This run uses the ASAP7 PDK with modified .lib files. The gates' delay, capacitance and power values were changed, so the results differ from those of the original ASAP7. The other PDK files (.lef, .gds, wire RC) are unchanged.

==> src/rtl/moving_average_pkg.sv <==
// moving_average_pkg: shared state encoding and derived sizing for the moving-average sequencer
package moving_average_pkg;

  typedef enum logic [2:0] {IDLE, CLEAR, FILL, RUN, DRAIN} state_t;

  // Output FIFO depth: covers the enable register, the LATENCY token stages and one slot to decouple downstream
  function automatic int fifo_depth(input int latency);
    return latency + 2;
  endfunction

endpackage

==> src/rtl/ma_out_fifo.sv <==
// ma_out_fifo: first-word-fall-through result FIFO with occupancy count
module ma_out_fifo #(
  parameter int WIDTH = 8,
  parameter int DEPTH = 3,
  localparam int AW = (DEPTH > 1) ? $clog2(DEPTH) : 1,
  localparam int CW = $clog2(DEPTH + 1)
) (
  input  logic             clk,
  input  logic             rst_n,
  input  logic             wr_en,
  input  logic [WIDTH-1:0] wr_data,
  input  logic             rd_en,
  output logic [WIDTH-1:0] rd_data,
  output logic [CW-1:0]    count
);

  logic [WIDTH-1:0] mem_q [DEPTH];
  logic [WIDTH-1:0] mem_d [DEPTH];
  logic [AW-1:0]    wr_ptr_q, wr_ptr_d, rd_ptr_q, rd_ptr_d;
  logic [CW-1:0]    count_q, count_d;
  logic             wr, rd;

  function automatic logic [AW-1:0] nxt(input logic [AW-1:0] p);
    return (p == AW'(DEPTH - 1)) ? '0 : p + 1'b1;
  endfunction

  assign wr      = wr_en && (count_q != CW'(DEPTH));
  assign rd      = rd_en && (count_q != '0);
  assign rd_data = mem_q[rd_ptr_q];
  assign count   = count_q;

  // Write at the tail, advance the head on read, track occupancy
  always_comb begin
    mem_d = mem_q;
    if (wr) mem_d[wr_ptr_q] = wr_data;
    wr_ptr_d = wr ? nxt(wr_ptr_q) : wr_ptr_q;
    rd_ptr_d = rd ? nxt(rd_ptr_q) : rd_ptr_q;
    count_d  = count_q + CW'(wr) - CW'(rd);
  end

  // Storage and pointer registers; reset empties the FIFO and zeroes the head word
  always_ff @(posedge clk or negedge rst_n) begin
    if (!rst_n) begin
      mem_q    <= '{default: '0};
      wr_ptr_q <= '0;
      rd_ptr_q <= '0;
      count_q  <= '0;
    end else begin
      mem_q    <= mem_d;
      wr_ptr_q <= wr_ptr_d;
      rd_ptr_q <= rd_ptr_d;
      count_q  <= count_d;
    end
  end

endmodule

==> src/rtl/moving_average_ctrl.sv <==
// moving_average_ctrl: run sequencer, warm-up suppression and credit-managed output buffering for moving_average
module moving_average_ctrl
  import moving_average_pkg::*;
#(
  parameter int WIDTH   = 8,
  parameter int TAPS    = 4,
  parameter int LATENCY = 1,
  parameter int CNT_W   = 16
) (
  input  logic             Clk,
  input  logic             Reset_n,
  input  logic             Start,
  input  logic             Stop,
  input  logic             In_valid,
  output logic             In_ready,
  input  logic [WIDTH-1:0] In_data,
  output logic             Ma_clear,
  output logic             Ma_enable,
  output logic [WIDTH-1:0] Ma_X1,
  input  logic [WIDTH-1:0] Ma_Z,
  output logic             Out_valid,
  input  logic             Out_ready,
  output logic [WIDTH-1:0] Out_data,
  output logic             Busy,
  output logic [CNT_W-1:0] Sample_count
);

  localparam int DEPTH = fifo_depth(LATENCY);
  localparam int CRW   = $clog2(DEPTH + 1);

  state_t             state_q, state_d;
  logic               ma_clear_q, ma_clear_d;
  logic               ma_enable_q, ma_enable_d;
  logic               emit_q, emit_d;
  logic [WIDTH-1:0]   ma_x1_q, ma_x1_d;
  logic [LATENCY-1:0] tok_v_q, tok_v_d, tok_e_q, tok_e_d;
  logic [CRW-1:0]     credits_q, credits_d;
  logic [CNT_W-1:0]   sample_count_q, sample_count_d;
  logic               busy_q, busy_d;
  logic [CRW-1:0]     fifo_count;
  logic               acc, emit_now, retire, push, drop, pop;

  // Acceptance needs an open run and a free slot somewhere between datapath and FIFO
  assign In_ready = ((state_q == FILL) || (state_q == RUN)) && (credits_q < CRW'(DEPTH));
  assign acc      = In_valid && In_ready;
  assign emit_now = int'(sample_count_q) + 1 >= TAPS;
  assign retire   = tok_v_q[LATENCY-1];
  assign push     = retire && tok_e_q[LATENCY-1];
  assign drop     = retire && !tok_e_q[LATENCY-1];
  assign Out_valid = fifo_count != '0;
  assign pop      = Out_valid && Out_ready;

  assign Ma_clear     = ma_clear_q;
  assign Ma_enable    = ma_enable_q;
  assign Ma_X1        = ma_x1_q;
  assign Busy         = busy_q;
  assign Sample_count = sample_count_q;

  ma_out_fifo #(.WIDTH(WIDTH), .DEPTH(DEPTH)) u_fifo (
    .clk     (Clk),
    .rst_n   (Reset_n),
    .wr_en   (push),
    .wr_data (Ma_Z),
    .rd_en   (pop),
    .rd_data (Out_data),
    .count   (fifo_count)
  );

  // Run sequencing: Start only from IDLE, Stop only while accepting, drain until nothing is outstanding
  always_comb begin
    state_d = state_q;
    case (state_q)
      IDLE:    state_d = Start ? CLEAR : IDLE;
      CLEAR:   state_d = FILL;
      FILL:    state_d = Stop ? DRAIN : (acc && emit_now) ? RUN : FILL;
      RUN:     state_d = Stop ? DRAIN : RUN;
      DRAIN:   state_d = (credits_q == '0) ? IDLE : DRAIN;
      default: state_d = IDLE;
    endcase
  end

  // Datapath strobes, token pipeline, credits and sample counter; entering CLEAR restarts the run bookkeeping
  always_comb begin
    ma_clear_d     = state_d == CLEAR;
    busy_d         = state_d != IDLE;
    ma_enable_d    = acc;
    emit_d         = acc && emit_now;
    ma_x1_d        = acc ? In_data : ma_x1_q;
    tok_v_d        = LATENCY'({tok_v_q, ma_enable_q});
    tok_e_d        = LATENCY'({tok_e_q, emit_q});
    credits_d      = (state_d == CLEAR) ? '0 : credits_q + CRW'(acc) - CRW'(pop) - CRW'(drop);
    sample_count_d = (state_d == CLEAR) ? '0 :
                     (acc && sample_count_q != '1) ? sample_count_q + 1'b1 : sample_count_q;
  end

  // Control registers; reset abandons any in-flight tokens
  always_ff @(posedge Clk or negedge Reset_n) begin
    if (!Reset_n) begin
      state_q        <= IDLE;
      ma_clear_q     <= 1'b0;
      ma_enable_q    <= 1'b0;
      emit_q         <= 1'b0;
      ma_x1_q        <= '0;
      tok_v_q        <= '0;
      tok_e_q        <= '0;
      credits_q      <= '0;
      sample_count_q <= '0;
      busy_q         <= 1'b0;
    end else begin
      state_q        <= state_d;
      ma_clear_q     <= ma_clear_d;
      ma_enable_q    <= ma_enable_d;
      emit_q         <= emit_d;
      ma_x1_q        <= ma_x1_d;
      tok_v_q        <= tok_v_d;
      tok_e_q        <= tok_e_d;
      credits_q      <= credits_d;
      sample_count_q <= sample_count_d;
      busy_q         <= busy_d;
    end
  end

endmodule

==> config.mk <==
export PLATFORM = asap7
export DESIGN_NAME = moving_average_ctrl
export DESIGN_NICKNAME = d
export VERILOG_FILES = /design/src/rtl/moving_average_pkg.sv /design/src/rtl/ma_out_fifo.sv /design/src/rtl/moving_average_ctrl.sv
export SDC_FILE = /design/constraint.sdc
export NUM_CORES = 1
export LEC_CHECK = 0
export BUFFER_PORTS_ARGS = -buffer_cell BUFx2_ASAP7_75t_R
export CORE_MARGIN = 1
export CORE_UTILIZATION = 50
export CORNER = TC
export CTS_CLUSTER_DIAMETER = 25
export DETAILED_ROUTE_END_ITERATION = 10
export GPL_TIMING_DRIVEN = 0
export PLACE_DENSITY = 0.79
export REMOVE_ABC_BUFFERS = 1
export SLEW_MARGIN = 20
export SYNTH_ARGS = -nofsm -noshare
export SYNTH_HDL_FRONTEND = slang
export SYNTH_SLANG_ARGS = --single-unit
export TC_NLDM_LIB_FILES = /design/modified/asap7sc7p5t_AO_RVT_TT_nldm_211120.lib /design/modified/asap7sc7p5t_INVBUF_RVT_TT_nldm_220122.lib /design/modified/asap7sc7p5t_OA_RVT_TT_nldm_211120.lib /design/modified/asap7sc7p5t_SIMPLE_RVT_TT_nldm_211120.lib /design/modified/asap7sc7p5t_SEQ_RVT_TT_nldm_220123.lib
==> constraint.sdc <==
# times in ps, capacitances in fF
create_clock -name Clk -period 330 [get_ports Clk]
set_input_delay 66 -clock Clk [delete_from_list [all_inputs] [get_ports Clk]]
set_output_delay 66 -clock Clk [all_outputs]
set_load 2 [all_outputs]
==> asap7_excerpts/config.mk <==
# Excerpt of asap7/config.mk
# The design's config.mk overrides what is set with ?=.
export DONT_USE_CELLS          = *x1p*_ASAP7* *xp*_ASAP7*
export DONT_USE_CELLS          += SDF* ICG*
export MIN_ROUTING_LAYER       ?= M2
export MIN_CLK_ROUTING_LAYER   ?= M4
export MAX_ROUTING_LAYER       ?= M7
==> asap7_excerpts/tech.lef <==
# Excerpt of asap7/lef/asap7_tech_1x_201209.lef
LAYER M2
  TYPE ROUTING ;
  DIRECTION HORIZONTAL ;
  WIDTH 0.018 ;
  PITCH 0.045 0.036 ;
END M2
LAYER M3
  TYPE ROUTING ;
  DIRECTION VERTICAL ;
  PITCH 0.036 ;
  WIDTH 0.018 ;
END M3
LAYER M4
  TYPE ROUTING ;
  DIRECTION HORIZONTAL ;
  PITCH 0.048 ;
  WIDTH 0.024 ;
END M4
LAYER M5
  TYPE ROUTING ;
  DIRECTION VERTICAL ;
  PITCH 0.048 ;
  WIDTH 0.024 ;
END M5
LAYER M6
  TYPE ROUTING ;
  DIRECTION HORIZONTAL ;
  PITCH 0.064 ;
  WIDTH 0.032 ;
END M6
LAYER M7
  TYPE ROUTING ;
  DIRECTION VERTICAL ;
  PITCH 0.064 ;
  WIDTH 0.032 ;
  TYPE ROUTING ;
  DIRECTION VERTICAL ;
END M7
# Excerpt of asap7/lef/asap7sc7p5t_28_R_1x_220121a.lef
SITE asap7sc7p5t
  CLASS CORE ;
  SIZE 0.054 BY 0.270 ;
END asap7sc7p5t
==> asap7_excerpts/setRC.tcl <==
# Excerpt of asap7/setRC.tcl
# Resistance in kohm and capacitance in fF, per um of wire. Final timing uses extracted values instead.
set_layer_rc -layer M2 -resistance 4.62311E-02 -capacitance 1.84542E-01
set_layer_rc -layer M3 -resistance 3.63251E-02 -capacitance 1.53955E-01
set_layer_rc -layer M4 -resistance 2.03083E-02 -capacitance 1.89434E-01
set_layer_rc -layer M5 -resistance 1.93005E-02 -capacitance 1.71593E-01
set_layer_rc -layer M6 -resistance 1.18619E-02 -capacitance 1.76146E-01
set_layer_rc -layer M7 -resistance 1.25311E-02 -capacitance 1.47030E-01
set_wire_rc -signal -resistance 3.23151E-02 -capacitance 1.73323E-01
set_wire_rc -clock -resistance 5.13971E-02 -capacitance 1.44549E-01
==> asap7_excerpts/modified/cells.lib <==
/* modified .lib: these are not the original PDK's values */
/* Excerpt of the modified library that the flow read. It holds, for a selection of cell families,
   the type with the most instances after synthesis. Some cells of the worst setup path after
   synthesis are included. Some of that path's arcs have their delay table, with only the index
   points near the path's slews and loads. Of an arc's conditions, only those that set its delay on
   the path are kept. Further tables are examples, with their first few index points only. All files
   have the units and conditions of the first. Other cells, attributes and tables are omitted. */
/* /design/modified/asap7sc7p5t_AO_RVT_TT_nldm_211120.lib (modified) */
library (asap7sc7p5t_AO_RVT_TT_nldm_211120) {
  delay_model : table_lookup;
  capacitive_load_unit (1,ff);
  leakage_power_unit : "1pW";
  time_unit : "1ps";
  voltage_unit : "1V";
  nom_voltage : 0.7;
  lu_table_template (delay_template_7x7_x1) {
    variable_1 : input_net_transition;
    variable_2 : total_output_net_capacitance;
  }
  cell (AO21x1_ASAP7_75t_R) {
    area : 0.08748;
    leakage_power () {
      value : 75.2265;
    }
    pin (Y) {
      direction : output;
      function : "(A1 * A2) + (B)";
      max_capacitance : 46.08;
      timing () {
        related_pin : "A1";
        timing_sense : positive_unate;
        timing_type : combinational;
        cell_rise (delay_template_7x7_x1) {
          index_1 ("5, 10, 20");
          index_2 ("0.72, 1.44, 2.88");
          values ( \
            "15.1456, 18.1183, 23.5201", \
            "16.152, 19.1233, 24.52", \
            "18.0006, 20.975, 26.3828" \
          );
        }
      }
    }
    pin (A1) {
      direction : input;
      capacitance : 0.700592;
    }
    pin (A2) {
      direction : input;
      capacitance : 0.718225;
    }
    pin (B) {
      direction : input;
      capacitance : 0.719129;
    }
  }
}
/* /design/modified/asap7sc7p5t_INVBUF_RVT_TT_nldm_220122.lib (modified) */
library (asap7sc7p5t_INVBUF_RVT_TT_nldm_211120) {
  lu_table_template (delay_template_7x7_x1) {
    variable_1 : input_net_transition;
    variable_2 : total_output_net_capacitance;
  }
  cell (BUFx2_ASAP7_75t_R) {
    area : 0.0729;
    leakage_power () {
      value : 90.0412;
    }
    pin (Y) {
      direction : output;
      function : "A";
      max_capacitance : 92.16;
      timing () {
        related_pin : "A";
        timing_sense : positive_unate;
        timing_type : combinational;
        cell_rise (delay_template_7x7_x1) {
          index_1 ("5, 10");
          index_2 ("1.44, 2.88");
          values ( \
            "11.9974, 14.3463", \
            "13.2567, 15.5563" \
          );
        }
      }
    }
    pin (A) {
      direction : input;
      capacitance : 0.715934;
    }
  }
  cell (INVx1_ASAP7_75t_R) {
    area : 0.04374;
    leakage_power () {
      value : 31.2069;
    }
    pin (Y) {
      direction : output;
      function : "!A";
      max_capacitance : 46.08;
      timing () {
        related_pin : "A";
        timing_sense : negative_unate;
        timing_type : combinational;
        cell_fall (delay_template_7x7_x1) {
          index_1 ("10, 20");
          index_2 ("1.44, 2.88, 5.76");
          values ( \
            "10.3628, 15.1335, 24.6322", \
            "13.6418, 18.7697, 28.2509" \
          );
        }
      }
    }
    pin (A) {
      direction : input;
      capacitance : 0.750113;
    }
  }
}
/* /design/modified/asap7sc7p5t_OA_RVT_TT_nldm_211120.lib (modified) */
library (asap7sc7p5t_OA_RVT_TT_nldm_211120) {
  lu_table_template (delay_template_7x7_x1) {
    variable_1 : input_net_transition;
    variable_2 : total_output_net_capacitance;
  }
  power_lut_template (power_template_7x7_x1) {
    variable_1 : input_transition_time;
    variable_2 : total_output_net_capacitance;
  }
  cell (OA21x2_ASAP7_75t_R) {
    area : 0.10206;
    leakage_power () {
      value : 78.2417;
    }
    pin (Y) {
      direction : output;
      function : "(A1 * B) + (A2 * B)";
      max_capacitance : 92.16;
      timing () {
        related_pin : "A1";
        timing_sense : positive_unate;
        timing_type : combinational;
        cell_rise (delay_template_7x7_x1) {
          index_1 ("5, 10");
          index_2 ("1.44, 2.88");
          values ( \
            "15.7762, 18.5345", \
            "16.9137, 19.6702" \
          );
        }
      }
      internal_power () {
        related_pin : "B";
        when : "(!A1 * A2)";
        rise_power (power_template_7x7_x1) {
          index_1 ("5, 10");
          index_2 ("1.44, 2.88");
          values ( \
            "0.13044, 0.136744", \
            "0.127659, 0.133773" \
          );
        }
      }
    }
    pin (A1) {
      direction : input;
      capacitance : 0.782104;
    }
    pin (A2) {
      direction : input;
      capacitance : 0.824696;
    }
    pin (B) {
      direction : input;
      capacitance : 0.807442;
    }
  }
}
/* /design/modified/asap7sc7p5t_SIMPLE_RVT_TT_nldm_211120.lib (modified) */
library (asap7sc7p5t_SIMPLE_RVT_TT_nldm_211120) {
  lu_table_template (delay_template_7x7_x1) {
    variable_1 : input_net_transition;
    variable_2 : total_output_net_capacitance;
  }
  power_lut_template (power_template_7x7_x1) {
    variable_1 : input_transition_time;
    variable_2 : total_output_net_capacitance;
  }
  cell (AND2x2_ASAP7_75t_R) {
    area : 0.08748;
    leakage_power () {
      value : 55.4208;
    }
    pin (Y) {
      direction : output;
      function : "(A * B)";
      max_capacitance : 92.16;
      timing () {
        related_pin : "B";
        timing_sense : positive_unate;
        timing_type : combinational;
        cell_rise (delay_template_7x7_x1) {
          index_1 ("5, 10, 20, 40");
          index_2 ("1.44, 2.88");
          values ( \
            "19.969, 23.6897", \
            "21.6733, 25.3868", \
            "24.8128, 28.499", \
            "30.0612, 33.8375" \
          );
        }
      }
    }
    pin (A) {
      direction : input;
      capacitance : 0.478493;
    }
    pin (B) {
      direction : input;
      capacitance : 0.521059;
    }
  }
  cell (FAx1_ASAP7_75t_R) {
    area : 0.20412;
    leakage_power () {
      value : 120.948;
    }
    pin (CON) {
      direction : output;
      function : "(!A * !B) + (!A * !CI) + (!B * !CI)";
      max_capacitance : 46.08;
    }
    pin (SN) {
      direction : output;
      function : "(A * B * !CI) + (A * !B * CI) + (!A * B * CI) + (!A * !B * !CI)";
      max_capacitance : 46.08;
      timing () {
        related_pin : "B";
        timing_sense : positive_unate;
        timing_type : combinational;
        when : "(!A * CI)";
        cell_fall (delay_template_7x7_x1) {
          index_1 ("20, 40");
          index_2 ("0.72, 1.44, 2.88");
          values ( \
            "33.7441, 45.1851, 67.2885", \
            "38.8376, 50.1128, 72.2292" \
          );
        }
      }
    }
    pin (A) {
      direction : input;
      capacitance : 2.15581;
    }
    pin (B) {
      direction : input;
      capacitance : 2.35612;
    }
    pin (CI) {
      direction : input;
      capacitance : 1.76346;
    }
  }
  cell (NAND2x1_ASAP7_75t_R) {
    area : 0.08748;
    leakage_power () {
      value : 47.4425;
    }
    pin (Y) {
      direction : output;
      function : "(!A) + (!B)";
      max_capacitance : 46.08;
      timing () {
        related_pin : "B";
        timing_sense : negative_unate;
        timing_type : combinational;
        cell_rise (delay_template_7x7_x1) {
          index_1 ("40, 80");
          index_2 ("1.44, 2.88, 5.76");
          values ( \
            "22.2872, 29.5873, 41.398", \
            "30.3895, 40.2791, 55.3237" \
          );
        }
      }
      internal_power () {
        related_pin : "B";
        rise_power (power_template_7x7_x1) {
          index_1 ("5, 10, 20");
          index_2 ("0.72, 1.44");
          values ( \
            "0.118276, 0.122981", \
            "0.113623, 0.117309", \
            "0.10902, 0.111825" \
          );
        }
      }
    }
    pin (A) {
      direction : input;
      capacitance : 1.03969;
    }
    pin (B) {
      direction : input;
      capacitance : 1.03985;
    }
  }
  cell (NOR2x1_ASAP7_75t_R) {
    area : 0.08748;
    leakage_power () {
      value : 39.3901;
    }
    pin (Y) {
      direction : output;
      function : "(!A * !B)";
      max_capacitance : 46.08;
      timing () {
        related_pin : "A";
        timing_sense : negative_unate;
        timing_type : combinational;
        cell_rise (delay_template_7x7_x1) {
          index_1 ("5, 10");
          index_2 ("0.72, 1.44");
          values ( \
            "6.17244, 8.03836", \
            "7.17242, 9.05307" \
          );
        }
      }
    }
    pin (A) {
      direction : input;
      capacitance : 1.13154;
    }
    pin (B) {
      direction : input;
      capacitance : 1.14941;
    }
  }
  cell (OR2x2_ASAP7_75t_R) {
    area : 0.08748;
    pin (Y) {
      direction : output;
      function : "(A) + (B)";
      max_capacitance : 92.16;
      timing () {
        related_pin : "A";
        timing_sense : positive_unate;
        timing_type : combinational;
        cell_fall (delay_template_7x7_x1) {
          index_1 ("20, 40");
          index_2 ("1.44, 2.88");
          values ( \
            "18.5432, 20.8726", \
            "21.7035, 24.0526" \
          );
        }
      }
    }
    pin (A) {
      direction : input;
      capacitance : 0.643531;
    }
    pin (B) {
      direction : input;
      capacitance : 0.66137;
    }
  }
  cell (OR3x1_ASAP7_75t_R) {
    area : 0.08748;
    leakage_power () {
      value : 61.2476;
    }
    pin (Y) {
      direction : output;
      function : "(A) + (B) + (C)";
      max_capacitance : 46.08;
    }
    pin (A) {
      direction : input;
      capacitance : 0.751216;
    }
    pin (B) {
      direction : input;
      capacitance : 0.702389;
    }
    pin (C) {
      direction : input;
      capacitance : 0.702752;
    }
  }
  cell (TIEHIx1_ASAP7_75t_R) {
    area : 0.04374;
    leakage_power () {
      value : 0.429648;
    }
    pin (H) {
      direction : output;
      function : "1";
    }
  }
  cell (XNOR2x2_ASAP7_75t_R) {
    area : 0.16038;
    leakage_power () {
      value : 172.672;
    }
    pin (Y) {
      direction : output;
      function : "(A * B) + (!A * !B)";
      max_capacitance : 92.16;
      timing () {
        related_pin : "A";
        timing_sense : negative_unate;
        timing_type : combinational;
        when : "!B";
        cell_rise (delay_template_7x7_x1) {
          index_1 ("5, 10");
          index_2 ("1.44, 2.88, 5.76");
          values ( \
            "24.015, 26.7689, 31.7513", \
            "25.1291, 27.8757, 32.8729" \
          );
        }
      }
    }
    pin (A) {
      direction : input;
      capacitance : 1.00183;
    }
    pin (B) {
      direction : input;
      capacitance : 0.968558;
    }
  }
}
/* /design/modified/asap7sc7p5t_SEQ_RVT_TT_nldm_220123.lib (modified) */
library (asap7sc7p5t_SEQ_RVT_TT_nldm_220123) {
  lu_table_template (delay_template_7x7) {
    variable_1 : input_net_transition;
    variable_2 : total_output_net_capacitance;
  }
  power_lut_template (passive_power_template_7x1) {
    variable_1 : input_transition_time;
  }
  cell (DFFASRHQNx1_ASAP7_75t_R) {
    area : 0.37908;
    leakage_power () {
      value : 147.163;
    }
    pin (QN) {
      direction : output;
      function : "IQN";
      max_capacitance : 46.08;
      timing () {
        related_pin : "CLK";
        timing_sense : non_unate;
        timing_type : rising_edge;
        cell_fall (delay_template_7x7) {
          index_1 ("5, 10");
          index_2 ("2.88, 5.76, 11.52, 23.04");
          values ( \
            "53.1007, 63.7098, 80.7854, 111.419", \
            "54.4669, 65.0759, 82.1553, 112.786" \
          );
        }
      }
    }
    pin (CLK) {
      direction : input;
      capacitance : 0.555479;
      internal_power () {
        when : "(!D * !RESETN * !SETN * !QN)";
        rise_power (passive_power_template_7x1) {
          index_1 ("5, 10");
          values ( \
            "0.168219, 0.166388" \
          );
        }
      }
    }
    pin (D) {
      direction : input;
      capacitance : 0.674015;
    }
    pin (RESETN) {
      direction : input;
      capacitance : 0.887748;
    }
    pin (SETN) {
      direction : input;
      capacitance : 1.29534;
    }
    ff (IQN,IQNN) {
      clear : "!SETN";
      clocked_on : "CLK";
      next_state : "!D";
      preset : "!RESETN";
    }
  }
}
The following results are with the modified .lib, not the original.
Yosys cells after proc, flatten, opt, wreduce, memory -nomap -nowiden
Cells that the tools add are included.
{ "op_classes": {"reduce_logical": 17, "addsub": 9, "n_eq_ne": 9, "magnitude_cmp": 5, "muxes": 17, "bitwise": 2} }
{ "ops": {"columns": ["op", "n"], "rows": [
  ["$mux 16", 2],
  ["$bwmux 24", 1],
  ["$mux 8", 3],
  ["$add 16x1->17 const B", 1],
  ["$ge 17x3->1 const B", 1],
  ["$add 16x1->16 const B", 1],
  ["$bmux 8 s2", 1],
  ["$demux 8 s2", 1],
  ["$ne 16x16->1 const B", 1],
  ["$pmux 3 s5", 1],
  ["$logic_and 1x1->1", 10],
  ["$mux 3", 3],
  ["$eq 3x1->1 const B", 2],
  ["$eq 3x2->1 const B", 2],
  ["$ge 3x3->1 const B", 2],
  ["$mux 2", 3],
  ["$not 2->3", 2],
  ["$sub 2x1->2", 3],
  ["$add 2x1->2", 2],
  ["$add 2x1->2 const B", 2],
  ["$eq 2x2->1 const B", 2],
  ["$reduce_bool 2->1", 2],
  ["$eq 3x3->1 const B", 1],
  ["$logic_not 3->1", 1],
  ["8 further kinds", 9]
]} }
{ "word_totals": {"word_cells": 75, "inputBits": 22, "out_inout_bits": 37, "regBits": 65} }

Longest topological paths before layout
{ "depth": {"ltp_word": 10, "mapped_depth": 8, "mapped_depth_nobuf": 8} }

Cells and area by module
From an unflattened synthesis, not the netlist that was laid out.
{ "unflattened": {"cells_unflattened": 359, "hier_area_um2": 51.642} }
{ "modules_own_cells": {"columns": ["mod", "seq_area_each_um2", "cells_per_inst", "instances", "area_each_um2"], "rows": [
  ["moving_average_ctrl", 13.268, 202, 1, 28.125],
  ["ma_out_fifo", 11.372, 157, 1, 23.518]
]} }

Worst setup path after synthesis
No wires, ideal clock.
{ "synth_timing": {"path_kind": "register to register", "startpoint": "reg u_fifo.count_q[0] (netlist: u_fifo.count[0])", "endpoint": "reg credits_q[1]", "path_slack_ps": 60.2, "arrival_time_ps": 254.8, "setup_time_ps": 15.0, "required_ps": 315.0, "synth_period_minus_slack_ps": 269.8, "stages_incl_launch_ff": 8, "path_buffers": 0, "cell_sequence": "DFFASRHQNx1 NAND2x1 AND2x2 INVx1 FAx1 OR2x2 XNOR2x2 AND2x2"} }
{ "synth_between": {"elab_chain_len": 5} }
{ "synth_rtl": {"columns": ["item", "line_no", "source"], "rows": [
  ["start, declared", "ma_out_fifo.sv:20", "logic [CW-1:0] count_q, count_d;"],
  ["start signal, assigned", "ma_out_fifo.sv:52", "count_q <= count_d;"],
  ["$reduce_bool 2->1", "moving_average_ctrl.sv:50", "assign Out_valid = fifo_count != '0;"],
  ["via Out_valid", "moving_average_ctrl.sv:21", "output logic Out_valid,"],
  ["$logic_and 1x1->1", "moving_average_ctrl.sv:51", "assign pop = Out_valid && Out_ready;"],
  ["$sub 2x1->2 (2 in a row)", "moving_average_ctrl.sv:91", "credits_d = (state_d == CLEAR) ? '0 : credits_q + CRW'(acc) - CRW'(pop) - CRW'(drop);"],
  ["$mux 2", "moving_average_ctrl.sv:91", null],
  ["via credits_d[1]", "moving_average_ctrl.sv:37", "logic [CRW-1:0] credits_q, credits_d;"],
  ["end signal, assigned", "moving_average_ctrl.sv:117", "credits_q <= credits_d;"],
  ["end, declared", "moving_average_ctrl.sv:37", null]
]} }
The timed path passes the listed nets, and every way through them passes these cells.
A chain may end at the register's enable or synchronous reset.

Worst setup path after layout
{ "layout_timing": {"startpoint": "reg state_q[1]", "endpoint": "reg sample_count_q[1] (netlist: Sample_count[1])"} }
{ "layout_between": {"elab_chain_len": 10, "word_cells_on_any_way": 16, "cone_classes": "eq/ne: 5; mux: 4; reduce/logical: 7"} }
{ "layout_rtl": {"columns": ["item", "line_no", "source"], "rows": [
  ["start, declared", "moving_average_ctrl.sv:31", "state_t state_q, state_d;"],
  ["start signal, assigned", "moving_average_ctrl.sv:110", "state_q <= state_d;"],
  ["$eq 3x2->1", "moving_average_ctrl.sv:44, moving_average_ctrl.sv:72", null],
  ["$logic_or 1x1->1", "moving_average_ctrl.sv:44", "assign In_ready = ((state_q == FILL) || (state_q == RUN)) && (credits_q < CRW'(DEPTH));"],
  ["$logic_and 1x1->1", "moving_average_ctrl.sv:44", null],
  ["$logic_and 1x1->1", "moving_average_ctrl.sv:45", "assign acc = In_valid && In_ready;"],
  ["$logic_and 1x1->1", "moving_average_ctrl.sv:75", "FILL: state_d = Stop ? DRAIN : (acc && emit_now) ? RUN : FILL;"],
  ["$mux 1", "moving_average_ctrl.sv:75", null],
  ["$mux 3", "moving_average_ctrl.sv:75", null],
  ["$pmux 3 s5", "moving_average_ctrl.sv:72", "case (state_q)"],
  ["$eq 3x1->1", "moving_average_ctrl.sv:92", "sample_count_d = (state_d == CLEAR) ? '0 :"],
  ["$mux 16 or $reduce_bool 2->1 (tied branches)", null, null],
  ["end signal, assigned", "moving_average_ctrl.sv:118", "sample_count_q <= sample_count_d;"],
  ["end, declared", "moving_average_ctrl.sv:38", "logic [CNT_W-1:0] sample_count_q, sample_count_d;"]
]} }
Parallel ways exist; a longest one is shown, timed or not.

Use of the excerpt's cells after synthesis
{ "synth_cell_usage": {"columns": ["lib_cell", "n", "area_um2"], "rows": [
  ["DFFASRHQNx1", 65, 24.640],
  ["INVx1", 53, 2.318],
  ["NAND2x1", 43, 3.762],
  ["AO21x1", 29, 2.537],
  ["OA21x2", 26, 2.654],
  ["OR3x1", 21, 1.837],
  ["BUFx2", 12, 0.875],
  ["AND2x2", 11, 0.962],
  ["NOR2x1", 10, 0.875],
  ["XNOR2x2", 7, 1.123],
  ["OR2x2", 5, 0.437],
  ["FAx1", 1, 0.204],
  ["TIEHIx1", 1, 0.044],
  ["types not in the excerpt (19)", 63, 7.305],
  ["all cells", 347, 49.572]
]} }

Worst setup path after synthesis, arc by arc
No wires, ideal clock.
{ "synth_path_start": {"path_kind": "register to register", "launch_clk_at_ps": 0.0} }
{ "synth_arcs": {"columns": ["lib_cell", "pins", "edge_in_out", "input_slew_ps", "load_fF", "cell_delay_ps", "out_arrival_ps"], "rows": [
  ["DFFASRHQNx1", "CLK to QN", "rise to fall", 0.0, 5.96, 62.9, 62.9],
  ["NAND2x1", "B to Y", "fall to rise", 45.6, 2.52, 29.2, 92.1],
  ["AND2x2", "B to Y", "rise to rise", 34.6, 1.84, 29.7, 121.8],
  ["INVx1", "A to Y", "rise to fall", 14.6, 3.79, 19.8, 141.6],
  ["FAx1", "B to SN", "fall to fall", 28.4, 1.65, 50.4, 192.0],
  ["OR2x2", "A to Y", "fall to fall", 35.1, 1.54, 21.1, 213.1],
  ["XNOR2x2", "A to Y", "fall to rise", 8.2, 0.52, 23.0, 236.1],
  ["AND2x2", "B to Y", "rise to rise", 7.2, 0.67, 18.7, 254.8]
]} }
{ "synth_capture": {"arrival_time_ps": 254.8, "required_ps": 315.0, "path_slack_ps": 60.2} }

The following results are with the modified .lib, not the original.
==> out/results.ini <==
[cts]
cts.sinks = 65
clk_transition_reported_paths_ps = 30
cts_made_buffers = 9
htree_num_levels = 3
cts_root_buf = BUFx2
clockBufferDepth = 2
clock_latency_ps = 48
cts_tree = done

[sta]
fmax_mhz = 3242
drv_slew = 0
worstMarginPinSlew_ps = 165.6
relSlewSlack = 0.4825
layout_setup_ws_ps = 21.52
hold_viol = 0
setup_viol = 0
skew_ps = 5.612
min_period_ps = 308.5
fin_crit_sh = 0.9348
rsz0062_at_grt = no

[yosys]
synth-adder-area-share = 0.004118
synthXorXnorAreaFrac = 0.02588
synth_warnings = 1
ys.flop_type = DFFASRHQNx1
synthCells = 347
yosys.cell_types.count = 32
synth_compound_area_frac = 0.1776
yosys.area_share.simple = 0.2182
synthesis.area_um2 = 49.57
syn_area_per_cell_um2 = 0.1429
ys_ff_latch = 65
ys_async_sr_fraction = 1.000
synth_comb_area_leader = simple AND/OR/NAND/NOR gates
yosysSeqAreaShare = 0.4971

[global_route]
grt.overflow.total = 0
grt_use_total = 0.07793
use_m2 = 0.1784
busiest_layer = M2
grt_start_max_net_pins = 66
grtUsagem4 = 0.02732
grtUsagem3 = 0.1488
grt_pass1_vias = 3260
grt_pass1_wl_um = 1425

[final_layout]
fin_area_um2 = 60.13
drive_gt1_frac = 0.3111
fin_cells = 551
antenna_cells = 0
nets = 497
syn_to_final_growth_pct = 21.29

[place]
dpl.cell_count = 526
dpl.hpwl_um = 610.5
globalplace.congestion = 0.5225
postPlaceCellArea_um2 = 57.36
port_buffers = 58
post-place-ws_ps = -0.8601

[setup_path]
worst_ep_required_time_ps = 362
critical_path.max_fanout = 15
slowest_stage = DFFASRHQNx1
cp.arrival_ps = 341
path_cells = INVx1 -> AND3x4 -> NAND2x2 -> INVx2 -> OA21x2 -> AO21x1 -> AND3x2
end_kind = flip-flop
critPathKind = flip-flop to flip-flop
cp-start-kind = flip-flop
max_stage_delay_ps = 67

[floorplanning]
io_pins = 59
die_y_um = 11.96
rows = 36
initial_core_util = 0.5161
die_area_um2 = 143.0
core-area_um2 = 96.05
die_x_um = 11.96

[power]
power.density_nw_per_um2 = 11440
peakVddDrop_mv = 4.806
p_leak_uw = 0.02435
power_uw = 687.9

[detailed_routing]
drt-initial-drc-count = 55
final_antenna_net_count = 0
drcViolationCount = 0
vias = 3453
firstDrtPassIters = 2
detail_route.vias_per_cell = 6.267
avgRoutedWirePerCell_um = 1.586
wirelength_um = 874

[flow_run]
maxCapViolCount = 0

[hold_path]
min_path_type = input pin to async pin

[status]
status = finished, final reports clean

[cell families after synthesis]
group,Yosys count
other cells,1
compound gates,85
xor+xnor,8
buf+inv,70
flops,65
simple gates,117
fa+ha+maj,1
[worst paths after layout]
path	start	end	slack, ps	cells after the start
max	state_q[1]$_DFF_PN0_	Sample_count[1]$_DFFE_PN0P_	22	7
min	Reset_n	Sample_count[14]$_DFFE_PN0P_	26	1
max reg2reg	state_q[1]$_DFF_PN0_	Sample_count[1]$_DFFE_PN0P_	22	7
min reg2reg	Ma_enable$_DFF_PN0_	retire$_DFF_PN0_	39	1
max in group asynchronous	Reset_n	u_fifo.mem_q[13]$_DFFE_PN0P_	239	2
min in group Clk	Out_ready	u_fifo.count[1]$_DFF_PN0_	28	2
[critical path: cells and delay by family (launching register included)]
kind | cells | cell delay, ps
DFF | 1 | 67
buffers and inverters | 2 | 62
and+or+nand+nor | 3 | 87
AOI/OAI and AO/OA | 2 | 68
[stage by stage]
stage          TNS [ps]    util  hold slack [ps]
2_1_floorplan         0       -            39.08
3_3_place_gp     -1.166  0.5971            39.55
3_5_place_dp     -1.448  0.5971            40.13
4_1_cts               0  0.6166            27.13
5_1_grt               0  0.6260            25.57
6_report              0  0.6260            26.45
[power breakdown]
group | leakage [uW] | switching, uW | internal (uW)
sequential | 0.00494 | 50.6 | 146
clock | 0.00132 | 106 | 66.2
combinational | 0.0181 | 198 | 121
total | 0.0244 | 355 | 333
[layout by cell type, fill, tap and decap left out, types with 2 or more instances in the layout]
master       synthesis  layout
TIEHIx1              1      65
INVx3                0       4
OA211x2              4       4
AO32x1               9       9
OR2x2                5       5
AOI21x1              2       2
OR3x1               21      21
AO21x1              29      29
NAND2x1             43      43
OR4x1                6       6
NOR2x1              10      10
NAND2x2              3       3
INVx2                2       3
OA21x2              26      26
INVx1               53      52
DFFASRHQNx1         65      65
XNOR2x2              7       7
BUFx2               12      67
OAI21x1             11      11
AND4x1               3       3
AO21x2               2       2
OR5x1                3       3
AND2x2              11      11
BUFx3                0       7
AND3x1               9       9
[sequential cells by signal, summed over array words and instances, names as in the netlist]
register and cells:
Busy 1, Ma_X1 8, Ma_clear 1, Ma_enable 1
Sample_count 16, credits_q 2, emit_q 1, retire 1
state_q 3, tok_e_q 1, u_fifo.count 2, u_fifo.mem_q 24
u_fifo.rd_ptr_q 2, u_fifo.wr_ptr_q 2
[routing by layer]
| layer | wire length (um) | share of wire | vias to the layer above |
|---|---|---|---|
| M2 | 332 | 0.38 | 1901 |
| M6 | 0 | 0 | 0 |
| M5 | 44 | 0.050 | 0 |
| M4 | 82 | 0.094 | 43 |
| M1 | - | - | 1328 |
| M7 | 0 | 0 | - |
| M3 | 415 | 0.47 | 181 |
[cells in the mapped netlist (all sizes together), types with 2 or more instances]
master	number	area (um^2)
DFFASRHQN	65	24.64
INV	55	2.435
NAND2	46	4.199
AO21	31	2.741
OA21	26	2.654
OR3	21	1.837
BUF	15	1.341
AND2	12	1.108
AND3	11	1.094
OAI21	11	1.283
NOR2	10	0.8748
AO32	9	1.050
XNOR2	7	1.123
OR4	6	0.6124
OR2	5	0.4374
OA211	4	0.4666
AND4	3	0.3062
OR5	3	0.3499
AOI21	2	0.2333
[cell type report]
cell class,instances,area [um^2]
Fill cell,512,35.93
Sequential cell,65,24.64
Multi-Input combinational cell,211,21.11
Timing Repair Buffer,67,5.307
Tie cell,65,2.843
Inverter,55,2.449
Tap cell,72,2.100
Clock buffer,11,1.268
Clock inverter,5,0.4082
[what timing repair did]
| item | CTS | global route |
|---|---|---|
| resized for setup | 1 | 0 |
| pin swaps | 0 | 0 |
| hold buffers | 0 | 0 |
| setup buffers | 2 | 5 |
| endpoints found under the hold margin | 0 | 0 |
| endpoints found under the setup margin | 11 | 8 |
(Power assumes the default switching activity.)
